<file path="src/rtl/reg_scoreboard.sv">
// rtl/reg_scoreboard.sv - per-register outstanding-write scoreboard with issue hazard detection and drain FSM
module reg_scoreboard #(
   parameter int N_REG  = 16,
   parameter int W_ADDR = 4,
   parameter int W_CNT  = 2
) (
   input  logic              clk,
   input  logic              rst,
   input  logic              issue_valid_i,
   input  logic [W_ADDR-1:0] issue_rd_i,
   input  logic [W_ADDR-1:0] issue_rs_i,
   input  logic              use_rd_i,
   input  logic              use_rs_i,
   input  logic              wr_rd_i,
   input  logic              stall_i,
   input  logic              wb_i,
   input  logic [W_ADDR-1:0] wb_r_i,
   input  logic              drain_i,
   output logic              issue_fire_o,
   output logic              stall_o,
   output logic [N_REG-1:0]  busy_o,
   output logic              drain_done_o,
   output logic              err_o
);

   typedef enum logic [1:0] {RUN, DRAIN, DONE} state_t;

   localparam logic [W_CNT-1:0] CNT_MAX = '1;

   state_t           state;
   logic [W_CNT-1:0] cnt [N_REG];

   logic             rd_ok, rs_ok, wb_ok;
   logic [W_CNT-1:0] rd_cnt, rs_cnt, wb_cnt;
   logic             hazard;
   logic             inc_en;
   logic             wb_en;
   logic             same_reg;
   logic             all_zero;

   // Addresses beyond N_REG read as an idle counter and never update state.
   always_comb begin
      rd_ok  = int'(issue_rd_i) < N_REG;
      rs_ok  = int'(issue_rs_i) < N_REG;
      wb_ok  = int'(wb_r_i) < N_REG;
      rd_cnt = rd_ok ? cnt[issue_rd_i] : '0;
      rs_cnt = rs_ok ? cnt[issue_rs_i] : '0;
      wb_cnt = wb_ok ? cnt[wb_r_i] : '0;
   end

   always_comb begin
      busy_o = '0;
      for (int i = 0; i < N_REG; i++) begin
         busy_o[i] = (cnt[i] != '0);
      end
   end

   assign all_zero = (busy_o == '0);

   // Hazard uses registered counts only; a same-cycle write-back does not bypass.
   assign hazard = issue_valid_i &
                   ((use_rd_i & (rd_cnt != '0)) |
                    (use_rs_i & (rs_cnt != '0)) |
                    (wr_rd_i  & (rd_cnt == CNT_MAX)));

   assign issue_fire_o = issue_valid_i & ~hazard & ~stall_i & (state == RUN);
   assign stall_o      = stall_i | hazard | (issue_valid_i & (state != RUN));

   assign inc_en   = issue_fire_o & wr_rd_i & rd_ok;
   assign wb_en    = wb_i & wb_ok;
   assign same_reg = inc_en & wb_en & (issue_rd_i == wb_r_i);

   always_ff @(posedge clk) begin
      if (rst) begin
         for (int i = 0; i < N_REG; i++) begin
            cnt[i] <= '0;
         end
         state        <= RUN;
         err_o        <= 1'b0;
         drain_done_o <= 1'b0;
      end else begin
         for (int i = 0; i < N_REG; i++) begin
            if (same_reg && (issue_rd_i == W_ADDR'(i))) begin
               cnt[i] <= cnt[i];
            end else if (inc_en && (issue_rd_i == W_ADDR'(i))) begin
               cnt[i] <= cnt[i] + 1'b1;
            end else if (wb_en && (wb_r_i == W_ADDR'(i)) && (cnt[i] != '0)) begin
               cnt[i] <= cnt[i] - 1'b1;
            end
         end

         // Underflow on an idle register or a write-back outside the tracked range.
         if (wb_i && (!wb_ok || ((wb_cnt == '0) && !same_reg))) begin
            err_o <= 1'b1;
         end

         case (state)
            RUN: begin
               drain_done_o <= 1'b0;
               if (drain_i) begin
                  state <= DRAIN;
               end
            end
            DRAIN: begin
               if (all_zero) begin
                  state        <= DONE;
                  drain_done_o <= 1'b1;
               end
            end
            DONE: begin
               state        <= RUN;
               drain_done_o <= 1'b0;
            end
            default: begin
               state        <= RUN;
               drain_done_o <= 1'b0;
            end
         endcase
      end
   end

endmodule

</file>
<file path="config.mk">
export PLATFORM = ihp-sg13g2
export DESIGN_NAME = reg_scoreboard
export DESIGN_NICKNAME = d
export VERILOG_FILES = /design/src/rtl/reg_scoreboard.sv
export SDC_FILE = /design/constraint.sdc
export NUM_CORES = 1
export LEC_CHECK = 0
export ABC_AREA = 1
export CORE_ASPECT_RATIO = 0.75
export CORE_UTILIZATION = 65
export DETAILED_ROUTE_END_ITERATION = 7
export DONT_BUFFER_PORTS = 1
export GPL_TIMING_DRIVEN = 0
export PLACE_DENSITY = 0.79
export SKIP_CTS_REPAIR_TIMING = 1
export SYNTH_ARGS = -nofsm -noshare
export SYNTH_HDL_FRONTEND = slang
export SYNTH_SLANG_ARGS = --single-unit
export TNS_END_PERCENT = 1
</file>
<file path="constraint.sdc">
create_clock -name clk -period 2.6 [get_ports clk]
set_clock_uncertainty 0.1 [all_clocks]
set_input_delay 0.52 -clock clk [delete_from_list [all_inputs] [get_ports clk]]
set_output_delay 0.52 -clock clk [all_outputs]
set_load 0.02 [all_outputs]
</file>
==> results of run 1 <==
[per-layer routing]
| metal | part of all wire | wire, um |
|---|---|---|
| Metal2 | 0.45 | 7665 |
| Metal3 | 0.46 | 7743 |
| Metal4 | 0.089 | 1506 |
| Metal5 | 0.0059 | 101 |
[power by group through the flow]
stage / sequential [mW] / clock (mW) / combinational, mW
after floorplan: 0.774 / 0 / 0.0999
after global placement: 0.776 / 0 / 0.129
after detailed placement: 0.776 / 0 / 0.139
after CTS: 0.766 / 0.280 / 0.140
after global routing: 0.766 / 0.304 / 0.159
final: 0.766 / 0.275 / 0.145
[state kept, by name, indices dropped and copies added (netlist names)]
name          cells
cnt              32
drain_done_o      1
err_o             1
state             2
[cell usage in the layout, fill, tap and decap left out, types with 20 or more instances in the layout]
cell and count:
nor2_1 77, dfrbpq_1 36, nand2_1 173, nand4_1 36, buf_1 27, inv_1 82, a21oi_1 20, tiehi 36
nand3_1 83, nand2_2 36
[cells by family after synthesis]
| kind of cell | synth area share |
|---|---|
| buf+inv | 0.1055 |
| xor+xnor | 0.02784 |
| compound gates | 0.03346 |
| simple gates | 0.5720 |
| other cells | 0.001071 |
| flops | 0.2602 |
[worst min path at each step]
stage                               to  cells after the start                     from
2_1_floorplan  cnt[7][0]$_SDFFCE_PN0P_                      2  cnt[7][0]$_SDFFCE_PN0P_
3_3_place_gp   cnt[7][0]$_SDFFCE_PN0P_                      2  cnt[7][0]$_SDFFCE_PN0P_
3_5_place_dp   cnt[7][0]$_SDFFCE_PN0P_                      2  cnt[7][0]$_SDFFCE_PN0P_
4_1_cts        cnt[7][0]$_SDFFCE_PN0P_                      2  cnt[7][0]$_SDFFCE_PN0P_
5_1_grt        cnt[7][0]$_SDFFCE_PN0P_                      2  cnt[7][0]$_SDFFCE_PN0P_
6_report       cnt[7][0]$_SDFFCE_PN0P_                      2  cnt[7][0]$_SDFFCE_PN0P_
[area by class of cell]
type | count | area [um2]
clock inverters | 4 | 21.77
multi-input cells | 493 | 4298
fillers | 545 | 2865
tie cells | 36 | 261.3
clock buffers | 9 | 130.6
repair buffers | 21 | 168.7
plain buffers | 19 | 254.0
inverters | 82 | 460.9
flip-flops and latches | 36 | 1764
[worst min-delay path: stages, from the launching register on]
cell and delay (ns):
dfrbpq_1 0.20, nand3_1 0.05, nand2_1 0.04
==> impl_metrics.tcl, run 1 <==
set metrics [dict create \
    grt_overflow 0 \
    crit-reg2reg-launch "cnt[1][0]$_SDFFCE_PN0P_" \
    fin_ws_ns 0.1233 \
    clk_latency_ns 0.23 \
    critPathKind "primary input to flip-flop" \
    core_area_mm2 0.01022 \
    metal4_usage 0.003149 \
    nets 719 \
    crit_top_cell "nand2_2" \
    grt_pass1_wl_um 26450 \
    fin_area_mm2 0.007359 \
    final_util 0.7198 \
    drv_fanout 0 \
    pwr_density_cell_mw_per_mm2 161.3 \
    hp-class "flip-flop to flip-flop" \
    num_rows 23 \
    p_total_mw 1.187 \
    vdd_ir_drop_max_v 0.003719 \
    h-tree-depth 3 \
    vias_per_cell 6.256 \
    path_delay_family "simple AND/OR/NAND/NOR gates" \
    post-place-ws_ns -0.3003 \
    drv_cap 0 \
    tightest_slew_ns 0.4306 \
    cp_num_cells 22 \
    io_buffers 0 \
    grt_pass1_vias 4150 \
    min_period_ns 2.477 \
    layout.cells.non_filler 700 \
    avgRoutedWirePerCell_um 24.31 \
    combPwrFrac 0.122 \
    worstRegToRegCells 17 \
    drc 0 \
    synth_top_cell_by_area "dfrbpq_1" \
    p_leak_nw 205.7 \
    fin_crit_sh 0.9526 \
    power.internal_uw 935.6 \
    drt_first_pass_iters 5 \
    rsz0062_at_grt "no" \
    slowest_delay_ns 0.18 \
    antenna_found_initial 0 \
    detail-route-antenna-nets 0 \
    slowest_stage "nand3_1" \
    synth_top_area_frac 0.2602 \
    ys_ff_latch 36 \
    synthCells 631 \
    initial_core_util 0.6630 \
    placed_area_mm2 0.007185 \
    startpoint "issue_rd_i[0]" \
    syn-cell-area_mm2 0.006779 \
    synth_common_cells "173 x nand2_1, 83 x nand3_1, 78 x inv_1" \
    numClockSinks 36 \
    ys_seq_area_frac 0.2602 \
    finalWirelength_um 17020 \
    grt_max_degree 9 \
    area_growth_pct 8.565 \
    finalSetupTns_ns 0 \
    diodes 0 \
    slew_headroom 0.8283 \
    fp.dieArea_mm2 0.01888 \
    die_y_um 123.4 \
    path_max_fanout 8 \
    avgSynthCellArea_um2 10.74 \
    place_congestion 0.5985 \
    power_frac_clock 0.232 \
    cts_buffers 9 \
    vias 4379 \
    clockBufferDepth 2 \
    endpoint_kind "flip-flop" \
    tritoncts "done" \
    r2r_end "cnt[11][0]$_SDFFCE_PP0P_" \
    gr-usage-metal2 0.2975 \
    slew_viol_final 0 \
    crit_chain "buf_16 > buf_2 > nand2_2 > nor2b_1 > nor2_2 > nand2_2 > nand2_2 > nand2_2 > nor2_2 > nand2_2 > nand2_2 > nand2_2 > nor2b_2 > nand4_1 > buf_4 > nor3_1 > buf_2 > buf_4 > nand3_1 > a21oi_2 > nand2_1 > nand2_1" \
    status "finished clean" \
    required_ns 2.61 \
    arrival_ns 2.49 \
    crit_buf_inv 5 \
    gr-usage-metal3 0.2021 \
    cp-endpoint "cnt[11][0]$_SDFFCE_PP0P_" \
    cts.clk_slew.worst_paths_ns 0.04 \
    power_frac_seq 0.646 \
    setup_viol 0 \
    synthFlopType "dfrbpq_1" \
    drt_iter0_drc 452 \
    grt_usage 0.1228 \
    taps 0 \
    ys_top_cells_by_area "dfrbpq_1 26%, nand2_1 19%, nand3_1 11%" \
    switching_power_uw 250.9 \
    die_width_um 152.9 \
    synth.distinct_cells 28 \
    clockRootBuffer "buf_4" \
    dp_hpwl_um 13670 \
    dp_cells 687 \
    critPathLaunchType "primary input" \
    holdWs_ns 0.2225 \
    yosysWarnings 1 \
    fmax_mhz 403.8 \
    final_hold_viol_count 0 \
    drive_gt1_frac 0.1143 \
    rrSetupSlack_ns 0.32 \
    io-pin-count 41 \
    top_usage_layer "Metal2" \
    synth.most_common_cell "nand2_1" \
    swShare 0.2114 \
]
Note: power is estimated with default switching activity, not from simulation.
==> inputs of run 2 (changes only) <==
CORE_MARGIN = 30   (was unset)
==> run 2 against run 1 <==
Non-clock buffer count up 1. Clock power down 3%. Critical path depth up 1. Flip-flop and latch count unchanged. Power down 0.66%. Routed wire length up 2.4%. Worst hold slack better by 0.0073 ns. Die area up 40%. Maximum frequency up 0.18%. Sequential power about the same. Largest power group unchanged. Highest routed layer unchanged.
==> impl_metrics.tcl, run 2 (synthesized netlist as in run 1, its figures left out) <==
set metrics [dict create \
    drv_fanout 0 \
    power.internal_uw 935.7 \
    detail-route-antenna-nets 0 \
    antenna_found_initial 0 \
    crit-reg2reg-launch "cnt[6][0]$_SDFFCE_PN0P_" \
    min_period_ns 2.472 \
    status "finished clean" \
    diodes 0 \
    fin_crit_sh 0.9508 \
    cts.clk_slew.worst_paths_ns 0.04 \
    die_width_um 177.9 \
    hp-start "cnt[7][0]$_SDFFCE_PN0P_" \
    arrival_ns 2.49 \
    final_hold_viol_count 0 \
    h-tree-depth 3 \
    required_ns 2.61 \
    critPathLaunchType "primary input" \
    endpoint_kind "flip-flop" \
    final_common_cell "nand2_1" \
    initial_core_util 0.6630 \
    grt_max_degree 9 \
    vias_per_cell 6.268 \
    slowest_stage "buf_1" \
    io-pin-count 41 \
    largest_reg_flops 32 \
    grt_pass1_wl_um 26290 \
    num_rows 23 \
    finalSetupTns_ns 0 \
    io_buffers 0 \
    post-place-ws_ns -0.2820 \
    crit_top_cell "nand2_2" \
    crit_chain "buf_16 > buf_2 > nand2_2 > nor2_1 > nor2_2 > nand2_2 > nand2_2 > nand2_2 > nor2_2 > nand2_2 > nand2_2 > nand2_2 > nor2b_2 > nand4_1 > buf_4 > nor3_2 > buf_1 > nand2_2 > nand2_1 > nand2_2 > nor2_1 > nand2_1 > nand2_1" \
    placed_area_mm2 0.007185 \
    hp-class "flip-flop to flip-flop" \
    vias 4394 \
    setup_viol 0 \
    path_max_fanout 8 \
    clk_latency_ns 0.23 \
    top_register "cnt" \
    slew_headroom 0.8731 \
    grt_overflow 0 \
    multi_input_area_mm2 0.004293 \
    path_delay_family "simple AND/OR/NAND/NOR gates" \
    fin_ws_ns 0.1278 \
    drc 0 \
    dp_hpwl_um 14330 \
    switching_power_uw 243.0 \
    regArea_mm2 0.001764 \
    cts_buffers 9 \
    fin_area_mm2 0.007359 \
    critPathKind "primary input to flip-flop" \
    drt_iter0_drc 426 \
    crit_buf_inv 4 \
    drv_cap 0 \
    fmax_mhz 404.5 \
    taps 0 \
    grt_usage 0.08826 \
    place_congestion 0.5748 \
    area_growth_pct 8.565 \
    reg_top3 "cnt x32, state x2" \
    nets 720 \
    combPwrFrac 0.122 \
    p_total_mw 1.179 \
    pwr_density_cell_mw_per_mm2 160.2 \
    rsz0062_at_grt "no" \
    drive_gt1_frac 0.1113 \
    p_leak_nw 210.4 \
    power_frac_seq 0.651 \
    nFillCells 537 \
    die_y_um 148.4 \
    drt_first_pass_iters 5 \
    final_cell_mix "173 x nand2_1, 83 x nand3_1, 82 x inv_1, 77 x nor2_1" \
    clockRootBuffer "buf_4" \
    core_area_mm2 0.01022 \
    clockBufferDepth 2 \
    swShare 0.2061 \
    vdd_ir_drop_max_v 0.01038 \
    tightest_slew_ns 0.3182 \
    tritoncts "done" \
    slowest_delay_ns 0.25 \
    finalWirelength_um 17420 \
    power_frac_clock 0.227 \
    fp.dieArea_mm2 0.02641 \
    grt_pass1_vias 4045 \
    startpoint "issue_rd_i[1]" \
    numClockSinks 36 \
    slew_viol_final 0 \
    avgRoutedWirePerCell_um 24.86 \
]
[run 2: cell types whose count changed in the layout (fill, tap and decap cells not counted)]
cell	delta
a21oi_1	+1
a21oi_2	-1
buf_1	+2
buf_2	-1
[run 2: cell type report]
type,count,share of cell area
Buffer,19,0.03452
Clock buffer,9,0.01775
Clock inverter,4,0.002959
Inverter,82,0.06262
Multi-Input combinational cell,493,0.5833
Sequential cell,36,0.2396
Tie cell,36,0.03550
Timing Repair Buffer,22,0.02367
[run 2: final timing paths]
check	endpoint	slack, ns	cells after the start
worst max register to register	cnt[8][1]$_SDFFCE_PN0P_	0.32	18
worst min register to register	cnt[7][0]$_SDFFCE_PN0P_	0.23	2
worst min-delay path	cnt[7][0]$_SDFFCE_PN0P_	0.23	2
worst max-delay path	cnt[8][1]$_SDFFCE_PN0P_	0.13	23
[run 2: power groups by stage]
| stage | Combinational (mW) | Sequential, mW | Clock [mW] |
|---|---|---|---|
| after detailed placement | 0.140 | 0.776 | 0 |
| after global routing | 0.157 | 0.767 | 0.293 |
| final | 0.144 | 0.767 | 0.268 |
| after floorplan | 0.0999 | 0.774 | 0 |
| after CTS | 0.141 | 0.767 | 0.275 |
| after global placement | 0.129 | 0.776 | 0 |
[run 2: per-stage QoR]
stage	utilization	hold slack, ns	std cells
6_report	0.7198	0.2298	701
3_3_place_gp	0.6878	0.2113	666
2_1_floorplan	-	0.1930	666
4_1_cts	0.7177	0.2316	700
3_5_place_dp	0.7028	0.2175	687
5_1_grt	0.7198	0.2503	701
[run 2: layer usage]
metal   GRT usage  wire [um]  vias to the layer above  part of all wire
Metal5          0        108                        -            0.0062
Metal4   0.004411       1753                       15              0.10
Metal3     0.1417       7509                      261              0.43
Metal2     0.2154       8052                     1971              0.46
Metal1          -          -                     2147                 -
[run 2: worst register-to-register path, stage delays in order, from the launching register on]
cell and delay, ns:
dfrbpq_1 0.20, inv_1 0.08, nand2_1 0.28, nand2_1 0.09
nand3_1 0.08, nand3_1 0.06, nand3b_1 0.09, nand3_1 0.05
nor2b_2 0.11, nand4_1 0.10, buf_4 0.12, nor3_2 0.13
buf_1 0.25, nand2_2 0.11, nand2_1 0.06, nand2_2 0.06
nor2_1 0.08, nand2_1 0.07, nand2_1 0.04
